===== config.mk =====
export PLATFORM = ihp-sg13g2
export DESIGN_NAME = anton_neopixel_receiver
export DESIGN_NICKNAME = d
export VERILOG_FILES = /design/src/rtl/anton_neopixel_receiver.sv
export SDC_FILE = /design/constraint.sdc
export NUM_CORES = 1
export LEC_CHECK = 0
export ABC_AREA = 1
export BUFFER_PORTS_ARGS = -buffer_cell sg13g2_buf_2
export CAP_MARGIN = 0
export CORE_ASPECT_RATIO = 0.6
export CORE_MARGIN = 20
export CORE_UTILIZATION = 40
export CTS_CLUSTER_DIAMETER = 150
export DETAILED_ROUTE_END_ITERATION = 10
export GPL_TIMING_DRIVEN = 0
export PLACE_DENSITY_LB_ADDON = 0.15
export SLEW_MARGIN = 20
export SYNTH_ARGS = -nofsm -noshare
export SYNTH_HDL_FRONTEND = slang
export SYNTH_SLANG_ARGS = --single-unit

===== constraint.sdc =====
create_clock -name clk7mhz -period 1.3 [get_ports clk7mhz]
set_clock_uncertainty 0.1 [all_clocks]
set_input_delay 0.065 -clock clk7mhz [delete_from_list [all_inputs] [get_ports clk7mhz]]
set_output_delay 0.065 -clock clk7mhz [all_outputs]
set_load 0.1 [all_outputs]

===== src/rtl/anton_neopixel_receiver.sv =====
// anton_neopixel_receiver: WS2812 line decoder writing one byte per strobe into a pixel buffer.
// Define ANTON_NEOPIXEL_RX_GLITCH_FILTER_EN to add a 3-sample majority spike filter (+1 clk latency).
`timescale 1ns/1ps
`ifndef BUFFER_END_DEFAULT
`define BUFFER_END_DEFAULT 63
`endif
`ifndef RESET_DELAY_DEFAULT
`define RESET_DELAY_DEFAULT 385
`endif
module anton_neopixel_receiver #(
   parameter int BUFFER_END    = `BUFFER_END_DEFAULT,
   parameter int RESET_DELAY   = `RESET_DELAY_DEFAULT,
   parameter int BIT_THRESHOLD = 4,
   parameter int MAX_HIGH      = 10,
   localparam int BUFFER_BITS  = BUFFER_END > 0 ? $clog2(BUFFER_END + 1) : 1
) (
   input  logic                   clk7mhz,
   input  logic                   reset,
   input  logic                   neoDataIn,
   input  logic                   clrStatus,
   output logic [BUFFER_BITS-1:0] wrAddr,
   output logic [7:0]             wrData,
   output logic                   wrValid,
   output logic                   frameDone,
   output logic [BUFFER_BITS:0]   frameLen,
   output logic                   rxError,
   output logic                   rxOverflow,
   output logic                   rxPartial,
   output logic [1:0]             rxState
);
   typedef enum logic [1:0] {SYNC = 2'd0, IDLE = 2'd1, HIGH = 2'd2, LOW = 2'd3} state_t;
   localparam int CMAX = RESET_DELAY > MAX_HIGH + 1 ? RESET_DELAY : MAX_HIGH + 1;
   localparam int CW = $clog2(CMAX + 1);
   localparam logic [CW-1:0] RD = CW'(RESET_DELAY);
   localparam logic [CW-1:0] MH = CW'(MAX_HIGH);
   localparam logic [CW-1:0] BT = CW'(BIT_THRESHOLD);
   localparam logic [BUFFER_BITS:0] LAST = (BUFFER_BITS + 1)'(BUFFER_END);
   state_t state, state_n;
   logic [1:0] sync;
   logic s, s_d, rise, fall;
   logic [CW-1:0] cnt, cnt_n, cnt_inc;
   logic [2:0] bits, bits_n;
   logic [7:0] shreg, shreg_n;
   logic [BUFFER_BITS:0] idx, idx_n;
   logic rdy, rdy_n, valid_n, done_n, err_ev, ovf_ev, part_ev;
   always_ff @(posedge clk7mhz) begin
      sync <= reset ? 2'b00 : {sync[0], neoDataIn};
      s_d <= reset ? 1'b0 : s;
   end
`ifdef ANTON_NEOPIXEL_RX_GLITCH_FILTER_EN
   logic [1:0] hist;
   always_ff @(posedge clk7mhz) hist <= reset ? 2'b00 : {hist[0], sync[1]};
   assign s = (sync[1] & hist[0]) | (sync[1] & hist[1]) | (hist[0] & hist[1]);
`else
   assign s = sync[1];
`endif
   assign rise = s & ~s_d;
   assign fall = ~s & s_d;
   assign cnt_inc = cnt + CW'(1);
   always_comb begin
      state_n = state;
      cnt_n = cnt;
      bits_n = bits;
      shreg_n = shreg;
      idx_n = idx;
      rdy_n = 1'b0;
      valid_n = 1'b0;
      done_n = 1'b0;
      err_ev = 1'b0;
      ovf_ev = 1'b0;
      part_ev = 1'b0;
      // a byte completed on the previous tick is committed (or dropped) one clock later
      if (rdy) begin
         ovf_ev = idx > LAST;
         valid_n = ~ovf_ev;
         idx_n = ovf_ev ? idx : idx + 1'b1;
      end
      case (state)
         SYNC: begin
            cnt_n = s ? '0 : cnt_inc;
            state_n = (!s && cnt_inc == RD) ? IDLE : SYNC;
         end
         IDLE: if (rise) begin
            state_n = HIGH;
            cnt_n = CW'(1);
            idx_n = '0;
            bits_n = '0;
         end
         HIGH: if (fall) begin
            shreg_n = {shreg[6:0], cnt >= BT};
            bits_n = bits + 3'd1;
            rdy_n = &bits;
            state_n = LOW;
            cnt_n = CW'(1);
         end else if (cnt_inc > MH) begin
            err_ev = 1'b1;
            state_n = SYNC;
            cnt_n = '0;
         end else cnt_n = cnt_inc;
         default: if (rise) begin
            state_n = HIGH;
            cnt_n = CW'(1);
         end else if (cnt_inc == RD) begin
            state_n = IDLE;
            done_n = 1'b1;
            part_ev = bits != 3'd0;
         end else cnt_n = cnt_inc;
      endcase
   end
   always_ff @(posedge clk7mhz) begin
      if (reset) begin
         state <= SYNC;
         cnt <= '0;
         bits <= '0;
         shreg <= '0;
         idx <= '0;
         rdy <= 1'b0;
         wrAddr <= '0;
         wrData <= '0;
         wrValid <= 1'b0;
         frameDone <= 1'b0;
         frameLen <= '0;
         rxError <= 1'b0;
         rxOverflow <= 1'b0;
         rxPartial <= 1'b0;
      end else begin
         state <= state_n;
         cnt <= cnt_n;
         bits <= bits_n;
         shreg <= shreg_n;
         idx <= idx_n;
         rdy <= rdy_n;
         wrValid <= valid_n;
         wrAddr <= valid_n ? idx[BUFFER_BITS-1:0] : wrAddr;
         wrData <= valid_n ? shreg : wrData;
         frameDone <= done_n;
         frameLen <= done_n ? idx : frameLen;
         rxError <= err_ev | (rxError & ~clrStatus);
         rxOverflow <= ovf_ev | (rxOverflow & ~clrStatus);
         rxPartial <= part_ev | (rxPartial & ~clrStatus);
      end
   end
   assign rxState = state;
endmodule


==> impl_results.md, run 1 <==
- DP Wirelength: 7540 um
- Total number of nets in the final design: 500
- # Taps: 0
- Antenna violations before repair: 0
- Slew Limit Fails: 0
- Vias in the first global route: 2663
- Average detailed-routed wire length per instance: 21.2 um
- Violation count after the first detailed-routing iteration: 161
- Actual transition at the worst max-transition pin: 0.252 ns
- IO Count: 32
- Critical Path Sink Type: flip-flop
- Power per cell area: 705 mW/mm^2
- Master cell of the clock root buffer: buf_8
- Post-Route WL: 10800 um
- Routability Congestion: 0.470
- Hold_sp: sync[0]
- First-pass iteration count of the detailed router: 4
- Starting density of the core: 41.9%
- Metal3 Usage GRT: 11.4%
- Type of the worst min-delay path: reg -> reg
- WP data arrival: 1.78 ns
- Total routing resource utilization after global routing: 6.29%
- Maximum clock rate: 579 MHz
- Cell-by-cell trace of the critical path: inv_1, nor3_2, buf_1, nand4_1, buf_2, nand2_2, nand2_2, buf_2, nor2b_2, nand3_1, nand2_2, nand3_1, a21oi_1
- Clock-pin slew on the worst setup and hold paths: 0.03 ns
- Global routing usage on Metal2: 14.0%
- Row Count: 22
- Placed Area: 0.00588 mm^2
- Setup violations, final: 21
- Proportion of layout cells with a drive suffix above 1: 22.4%
- Metal4 Usage GRT: 0%
- Final std cell area, no fill: 0.00739 mm^2
- Total number of vias: 2646
- LEAKAGE: 0.339 uW
- Flop and latch count out of synthesis: 59
- Buffer levels on the longest clock path: 2
- Pins over their fanout limit: 1
- Layout overhead on the synthesized area: 46.2%
- Clock buffers created by TritonCTS: 17
- Critical Path Source Type: flip-flop
- Horizontal die dimension: 185 um
- Bufs and invs on worst path: 4
- Critical R2R Capture: cnt[1]
- Count of mapped cells out of synthesis: 323
- Endpoint of the worst hold-timing path: sync[1]
- Crit path time final: 1.73 ns
- Max stage delay on crit path: 0.23 ns
- Final critical-path share of the clock period: 133%
- Antenna fix cells: 0
- Max rail drop VDD: 11.5 mV
- Full die area: 0.0235 mm^2
- Required @ worst endpoint: 1.35 ns
- Area of the core: 0.0121 mm^2
- Setup TNS: -7.06 ns
- Number of cells on the worst hold path: 1
- Vertical extent of the die: 127 um
- Number of nets with antenna violations after detailed routing: 0
- DRC violations left: 0
- Cell area after technology mapping: 0.00506 mm^2
- Clock sink count: 59
- RSZ-0062 raised after global routing: true
- Ys Warns: 1
- Flop2flop setup slack: -0.43 ns
- Maximum level of the CTS H-tree: 4
- CP startpoint: cnt[3]
- First-pass GRT wire length: 16600 um
- Max capacitance violation total: 0
- Most common cell after layout, fill and taps aside: buf_1
- Number of I/O port buffers: 30
- Clock insertion delay at the later pin of the skew report: 0.29 ns
- Worst R2R Path Depth: 13
- Status: complete, but fails checks
- Kind of cell adding the most delay to the critical path: simple AND/OR/NAND/NOR gates
- CTS tree: built
- Violated checks: max-fanout violations, negative setup slack
- WS Path Type: reg -> reg
- Sequential area share after synthesis: 57.2%
- Post-route total power: 5210 uW
- Hold Fails Final Rpt: 0
- Standard cell with the maximum stage delay on the critical path: dfrbpq_1
- Largest net degree at the start of global routing: 17
- Setup slack of the critical path after layout: -0.427 ns
- Remaining max-slew budget at the tightest pin: 89.9%
- Mapped Avg Cell Area: 15.7 um^2
- Number of distinct library cell variants in the gate-level netlist after synthesis: 21
- Commonest non-fill, non-tap cells in the layout: buf_1, tiehi, dfrbpq_1
- WP depth: 13
- Grt ovf: 0
- Most used cell along the critical path: nand2_2
- Global route hottest layer: Metal2
- Reg2reg start: cnt[3]
- Largest fanout on the critical path: 5
- Routed via count divided by cell count: 5.21
==> per-stage QoR <==
stage	setup slack, ns	std cells	util (%)	hold WS [ns]
2_1_floorplan	-0.155	381	-	0.0551
3_3_place_gp	-0.534	411	48.0	0.118
3_5_place_dp	-0.658	423	48.7	0.120
4_1_cts	-0.329	491	59.3	0.155
5_1_grt	-0.528	508	61.3	0.157
6_report	-0.427	508	61.3	0.154
==> cell type report <==
class                   count  area (um^2)
fillers                   636         4660
flip-flops and latches     59         2900
multi-input cells         214         2030
repair buffers             96          887
clock buffers              26          815
tie cells                  59          428
inverters                  39          221
plain buffers              10         88.9
clock inverters             5         27.2
==> synth_stat cells <==
library cell  number  share of area (%)
tiehi              1               0.14
inv_2              1               0.14
o21ai_1           28                5.0
nor3_1            10                1.8
nand2_1           43                6.2
nor2_2             2               0.43
nand3_1           28                5.0
buf_1             10                1.4
inv_1             38                4.1
dfrbpq_1          59                 57
nor3_2             2               0.65
xnor2_1            3               0.86
nor2_1            28                4.0
nand2_2            4               0.86
nor2b_1            9                1.6
a22oi_1            5                1.1
nand3b_1           1               0.25
nand2b_1           2               0.36
a21oi_1           46                8.3
nor4_1             2               0.43
nand4_1            1               0.22
==> state kept, by name, indices dropped and copies added (netlist names), 2 cells and up <==
register and count:
cnt 9, bits 3, shreg 8, idx 7, wrData 8, frameLen 7, rxState 2, wrAddr 6
sync 2
==> report_power, final <==
| part | internal (uW) | switching, uW |
|---|---|---|
| Combinational | 35.6 | 71.4 |
| Sequential | 2470 | 5.34 |
| Clock | 1930 | 701 |
| Total | 4430 | 778 |
==> worst max path at each step <==
stage | end | slack (ns)
6_report | cnt[1] | -0.43
4_1_cts | rxState[1] | -0.33
2_1_floorplan | frameLen[0] | -0.15
5_1_grt | cnt[1] | -0.53
3_5_place_dp | cnt[7] | -0.66
3_3_place_gp | cnt[7] | -0.53
==> routing by layer <==
| layer | share of wire, % | wire (um) |
|---|---|---|
| Metal2 | 49 | 5290 |
| Metal3 | 49 | 5270 |
| Metal4 | 2.1 | 227 |
| Metal5 | 0 | 0 |
==> timing repair <==
item,4_1_cts,5_1_grt
hold buffers,5,0
setup buffers,35,19
resized for setup,26,26
setup endpoints to repair,25,38
endpoints found under the hold margin,7,0
pin swaps,16,12
==> kinds of logic (layout without fill, tap and decap cells) <==
logic type	after synthesis	count (layout)	synth area share, %
AND/OR/NAND/NOR	132	132	21.8
XOR/XNOR	3	3	0.861
other	1	59	0.144
buffers and inverters	49	176	5.67
flip-flops	59	59	57.2
AO/OA/AOI/OAI	79	79	14.3
No activity file was read; power rests on OpenSTA's default activity.
==> run 2, diff against run 1 <==
Settings changed: SETUP_SLACK_MARGIN set to 0.3.
==> run 2 against run 1 <==
The run still ends with max-fanout violations, negative setup slack unresolved. Setup slack lost 0.012 ns. Utilization increased by 4.3 points. Total power up 0.38%. Maximum frequency down 0.69%. Register-to-register slack barely moved. Via count rose by 6.0%. Sequential power about the same. Final area increased by 7.0%. Sequential share of layout area down 2.5 points. Critical path type unchanged. Largest cell class unchanged. Highest routed layer unchanged.
==> impl_results.md, run 2 (synthesized netlist as in run 1, its figures left out) <==
- Post-route total power: 5230 uW
- Remaining max-slew budget at the tightest pin: 89.9%
- WS Path Type: reg -> reg
- Routability Congestion: 0.482
- Setup slack of the critical path after layout: -0.439 ns
- Antenna fix cells: 0
- IO Count: 32
- Register with the most flip-flops: cnt
- Most common cell after layout, fill and taps aside: buf_1
- Grt ovf: 0
- Metal4 Usage GRT: 0%
- Final critical-path share of the clock period: 134%
- Post-Route WL: 11800 um
- DRC violations left: 0
- Slew Limit Fails: 0
- Switch share: 15.1%
- Cell-by-cell trace of the critical path: nand3_1, nor3_2, nand2_2, xnor2_1, nor3_2, nand3_1, buf_1, inv_2, buf_1, buf_1, buf_2, nand2_2, a21oi_2
- Buffer levels on the longest clock path: 2
- Metal3 Usage GRT: 11.5%
- Proportion of layout cells with a drive suffix above 1: 29.8%
- Max FFs per register: 9
- Clock-pin slew on the worst setup and hold paths: 0.03 ns
- Most used cell along the critical path: buf_1
- Total net switching power: 788 uW
- Max stage delay on crit path: 0.21 ns
- Total internal power: 4440 uW
- Status: complete, but fails checks
- Relative contribution of combinational cells to total power: 2.1%
- Master cell of the clock root buffer: buf_8
- Number of nets with antenna violations after detailed routing: 0
- Actual transition at the worst max-transition pin: 0.253 ns
- Area of the core: 0.0121 mm^2
- LEAKAGE: 0.318 uW
- Violated checks: max-fanout violations, negative setup slack
- Total number of nets in the final design: 524
- Largest net degree at the start of global routing: 17
- Commonest non-fill, non-tap cells in the layout: buf_1, tiehi, dfrbpq_1
- Starting density of the core: 41.9%
- Max capacitance violation total: 0
- Placed instance count: 423
- WP data arrival: 1.81 ns
- Pre-CTS setup slack: -0.600 ns
- DP Wirelength: 7750 um
- Total routing resource utilization after global routing: 6.70%
- Clock group share of total power: 50.5%
- Routed via count divided by cell count: 5.26
- CTS tree: built
- Power per cell area: 661 mW/mm^2
- Vertical extent of the die: 127 um
- Hold Fails Final Rpt: 0
- Clock buffers created by TritonCTS: 17
- Violation count after the first detailed-routing iteration: 118
- Antenna violations before repair: 0
- Regs by FF count: cnt (9), shreg (8), wrData (8)
- Critical Path Source Type: flip-flop
- Layout overhead on the synthesized area: 56.5%
- Vias in the first global route: 2882
- Clock sink count: 59
- Standard cell with the maximum stage delay on the critical path: dfrbpq_2
- Clock insertion delay at the later pin of the skew report: 0.30 ns
- Setup violations, final: 21
- Full die area: 0.0235 mm^2
- Row Count: 22
- Pins over their fanout limit: 1
- Largest fanout on the critical path: 4
- First-pass iteration count of the detailed router: 4
- Global route hottest layer: Metal2
- Required @ worst endpoint: 1.38 ns
- Type of the worst min-delay path: in -> reg
- Max rail drop VDD: 3.91 mV
- RSZ-0062 raised after global routing: true
- Sequential cell fraction of total power: 47.4%
- Total number of vias: 2806
- Average detailed-routed wire length per instance: 22.1 um
- # Taps: 0
- Horizontal die dimension: 185 um
- Global routing usage on Metal2: 15.8%
- First-pass GRT wire length: 17600 um
- Maximum clock rate: 575 MHz
- Critical Path Sink Type: flip-flop
- Number of I/O port buffers: 30
- Number of standard cells in the layout, taps in and fillers out: 533
- Crit path time final: 1.74 ns
- Maximum level of the CTS H-tree: 4
==> run 2: changes by cell type in the layout (fill, tap and decap cells not counted), sizes merged <==
cell and delta:
dlygate4sd3 -1, buf +26
==> run 2: worst paths after layout <==
path / endpoint / startpoint / depth (start not counted) / slack (ns)
max: rxState[0] / cnt[1] / 13 / -0.44
min: shreg[1] / reset / 4 / 0.05
max reg2reg: rxState[0] / cnt[1] / 13 / -0.44
min reg2reg: sync[1] / sync[0] / 1 / 0.16
==> run 2: layer usage <==
metal / vias to the layer above / wire [um]
Metal1: 1474 / -
Metal2: 1273 / 6080
Metal3: 59 / 5330
Metal4: 0 / 383
Metal5: - / 0
==> run 2: power by group through the flow <==
| stage | clock (uW) | combinational (uW) | sequential [uW] |
|---|---|---|---|
| 3_5_place_dp | 0 | 80.0 | 2500 |
| 4_1_cts | 2680 | 96.9 | 2480 |
| 2_1_floorplan | 0 | 58.7 | 2500 |
| 5_1_grt | 2780 | 121 | 2480 |
| 3_3_place_gp | 0 | 75.4 | 2500 |
| 6_report | 2640 | 109 | 2480 |
==> run 2: area by class of cell <==
| cell class | count | area (um^2) |
|---|---|---|
| clock inverters | 5 | 27.2 |
| repair buffers | 120 | 1190 |
| plain buffers | 10 | 138 |
| flip-flops and latches | 59 | 2900 |
| fillers | 603 | 4140 |
| tie cells | 59 | 428 |
| clock buffers | 27 | 822 |
| multi-input cells | 214 | 2150 |
| inverters | 39 | 258 |
==> run 2: repair_timing <==
action / in CTS / in global routing
pin swaps: 19 / 31
gates resized for setup: 39 / 52
gates cloned: 0 / 0
hold buffers: 4 / 0
endpoints found under the setup margin: 47 / 52
setup buffers: 52 / 22
hold endpoints to repair: 8 / 0
==> run 2: stage by stage <==
| step | util, % | instance area, um^2 | hold slack [ns] | TNS [ns] |
|---|---|---|---|---|
| 4_1_cts | 62.1 | 7490 | 0.0104 | -5.66 |
| 6_report | 65.7 | 7910 | 0.0522 | -8.22 |
| 2_1_floorplan | - | 5610 | 0.0551 | -2.42 |
| 3_5_place_dp | 49.5 | 5970 | 0.119 | -10.31 |
| 3_3_place_gp | 48.8 | 5880 | 0.120 | -8.80 |
| 5_1_grt | 65.7 | 7910 | 0.0505 | -11.04 |
==> run 2: critical path, delay by kind of cell, from the launching register on <==
| kind | cells | cell delay, ns |
|---|---|---|
| AOI/OAI and AO/OA | 1 | 0.07 |
| xor gates and xnor gates | 1 | 0.15 |
| buffers and inverters | 5 | 0.39 |
| DFF | 1 | 0.21 |
| and+or+nand+nor | 6 | 0.70 |
==> run 3, diff against run 2 <==
Clock period 1.3 ns to 1.6 ns, I/O delays scaled along.
==> run 3 against run 2 <==
The run still ends with max-fanout violations, negative setup slack unresolved. Cell count down 4.3%. Largest cell class unchanged. Die area unchanged. First-iteration DRC count up 79%.
==> impl_results.md, run 3 (synthesized netlist as in run 1, its figures left out) <==
- Vias in the first global route: 2664
- WS Path Type: reg -> reg
- Total area of multi-input combinational cells: 0.00202 mm^2
- Crit path time final: 1.75 ns
- Register with the most flip-flops: cnt
- Setup violations, final: 20
- Worst R2R Path Depth: 13
- Actual transition at the worst max-transition pin: 0.246 ns
- Horizontal die dimension: 185 um
- Max rail drop VDD: 8.64 mV
- Metal4 Wirelength: 263 um
- Clock sink count: 59
- Status: complete, but fails checks
- Largest net degree at the start of global routing: 17
- Required @ worst endpoint: 1.67 ns
- Max capacitance violation total: 0
- Number of I/O port buffers: 30
- Starting density of the core: 41.9%
- CTS tree: built
- DP Wirelength: 7540 um
- Post-route Metal2 wirelength: 5370 um
- Type of the worst min-delay path: reg -> reg
- First-pass GRT wire length: 16600 um
- Row Count: 22
- Most common cell after layout, fill and taps aside: buf_1
- # Taps: 0
- Commonest non-fill, non-tap cells in the layout: buf_1, tiehi, dfrbpq_1
- Pins over their fanout limit: 1
- Routed via count divided by cell count: 5.25
- Final critical-path share of the clock period: 109%
- Clock-pin slew on the worst setup and hold paths: 0.03 ns
- First-pass iteration count of the detailed router: 4
- Most used cell along the critical path: nand2_2
- Layout overhead on the synthesized area: 46.1%
- WP data arrival: 1.81 ns
- Hold Fails Final Rpt: 0
- FILL cells: 640
- Worst hold slack: 0.154 ns
- Cell-by-cell trace of the critical path: nand3_1, nor3_2, nand2_2, xnor2_1, buf_2, nor3_2, nand3_1, buf_4, nand2_2, buf_8, nand2_2, o21ai_1, nor2_1
- Critical Path Source Type: flip-flop
- Total number of nets in the final design: 502
- Clock buffers created by TritonCTS: 17
- Max stage delay on crit path: 0.20 ns
- Setup TNS: -1.72 ns
- Proportion of layout cells with a drive suffix above 1: 22.2%
- DRC violations left: 0
- Violated checks: max-fanout violations, negative setup slack
- Utilization of the core after routing: 61.3%
- Average detailed-routed wire length per instance: 21.5 um
- Grt ovf: 0
- Total routing resource utilization after global routing: 6.30%
- Number of nets with antenna violations after detailed routing: 0
- Maximum level of the CTS H-tree: 4
- LEAKAGE: 0.338 uW
- Power per cell area: 573 mW/mm^2
- Number of cells on the worst hold path: 1
- Routability Congestion: 0.470
- Area taken by flip-flops and latches: 0.00290 mm^2
- Critical Path Sink Type: flip-flop
- Remaining max-slew budget at the tightest pin: 90.2%
- Post-Route WL: 11000 um
- Full die area: 0.0235 mm^2
- Buffer levels on the longest clock path: 2
- Master cell of the clock root buffer: buf_8
- Clock insertion delay at the later pin of the skew report: 0.29 ns
- Setup slack of the critical path after layout: -0.146 ns
- Antenna violations before repair: 0
- Vertical extent of the die: 127 um
- Standard cell with the maximum stage delay on the critical path: dfrbpq_2
- Violation count after the first detailed-routing iteration: 211
- Antenna fix cells: 0
- Maximum clock rate: 573 MHz
- Area of the core: 0.0121 mm^2
- Max FFs per register: 9
- RSZ-0062 raised after global routing: true
- Total length of routed Metal3 wires: 5330 um
- Slew Limit Fails: 0
- IO Count: 32
- Regs by FF count: cnt (9), shreg (8), wrData (8)
- Largest fanout on the critical path: 7
- Total number of vias: 2679
[run 3: cell types whose count changed in the layout (fill, tap and decap cells not counted), moves of 5 or more]
cell and delta:
nand2_2 -5, buf_1 -15, nor3_1 +5, nor2_1 +6, a21oi_1 +10, nor3_2 -5, a21oi_2 -10, buf_8 -8
inv_2 -7, nand2_1 +5, nor2_2 -6, inv_1 +9
[run 3: metal layers]
metal   share of wire, %  GRT usage (%)
Metal4               2.4              0
Metal2                49           14.1
Metal5                 0              0
Metal3                49           11.4
[run 3: final timing paths]
| kind | startpoint | slack (ns) | endpoint |
|---|---|---|---|
| worst max register to register | cnt[2] | -0.15 | cnt[0] |
| worst max-delay path | cnt[2] | -0.15 | cnt[0] |
| worst min register to register | sync[0] | 0.15 | sync[1] |
| worst min-delay path | sync[0] | 0.15 | sync[1] |
[run 3: final cells by class]
class | instances | area share [%]
Multi-Input combinational cell | 214 | 27.3
Timing Repair Buffer | 98 | 12.1
Tie cell | 59 | 5.79
Clock buffer | 26 | 11.0
Sequential cell | 59 | 39.2
Buffer | 10 | 1.20
Clock inverter | 5 | 0.368
Inverter | 39 | 2.97
[run 3: stage by stage]
step | area (um^2) | power [uW] | worst slack, ns | std cells
after global placement | 5790 | 2090 | -0.234 | 411
after global routing | 7390 | 4340 | -0.293 | 510
after detailed placement | 5880 | 2090 | -0.358 | 423
after CTS | 7180 | 4260 | -0.0526 | 496
final | 7390 | 4230 | -0.146 | 510
after floorplan | 5520 | 2080 | 0.145 | 381
[run 3: worst max-delay path: cells and delay by family (launching register included)]
family | cells | cell delay (ns)
DFF | 1 | 0.20
and+or+nand+nor | 8 | 0.77
buffers and inverters | 3 | 0.30
AOI/OAI and AO/OA | 1 | 0.14
xor gates and xnor gates | 1 | 0.13
[run 3: timing repair]
action / 4_1_cts / 5_1_grt
setup endpoints to repair: 25 / 38
setup buffers: 37 / 14
cloned: 0 / 0
endpoints found under the hold margin: 7 / 0
gates resized for setup: 24 / 26
hold buffers: 5 / 0
pin swaps: 15 / 10
[run 3: report_power, final]
part | internal, uW | total (uW) | switching, uW
clock | 1560 | 2140 | 571
combinational | 27.5 | 85.0 | 57.5
sequential | 2010 | 2010 | 4.33
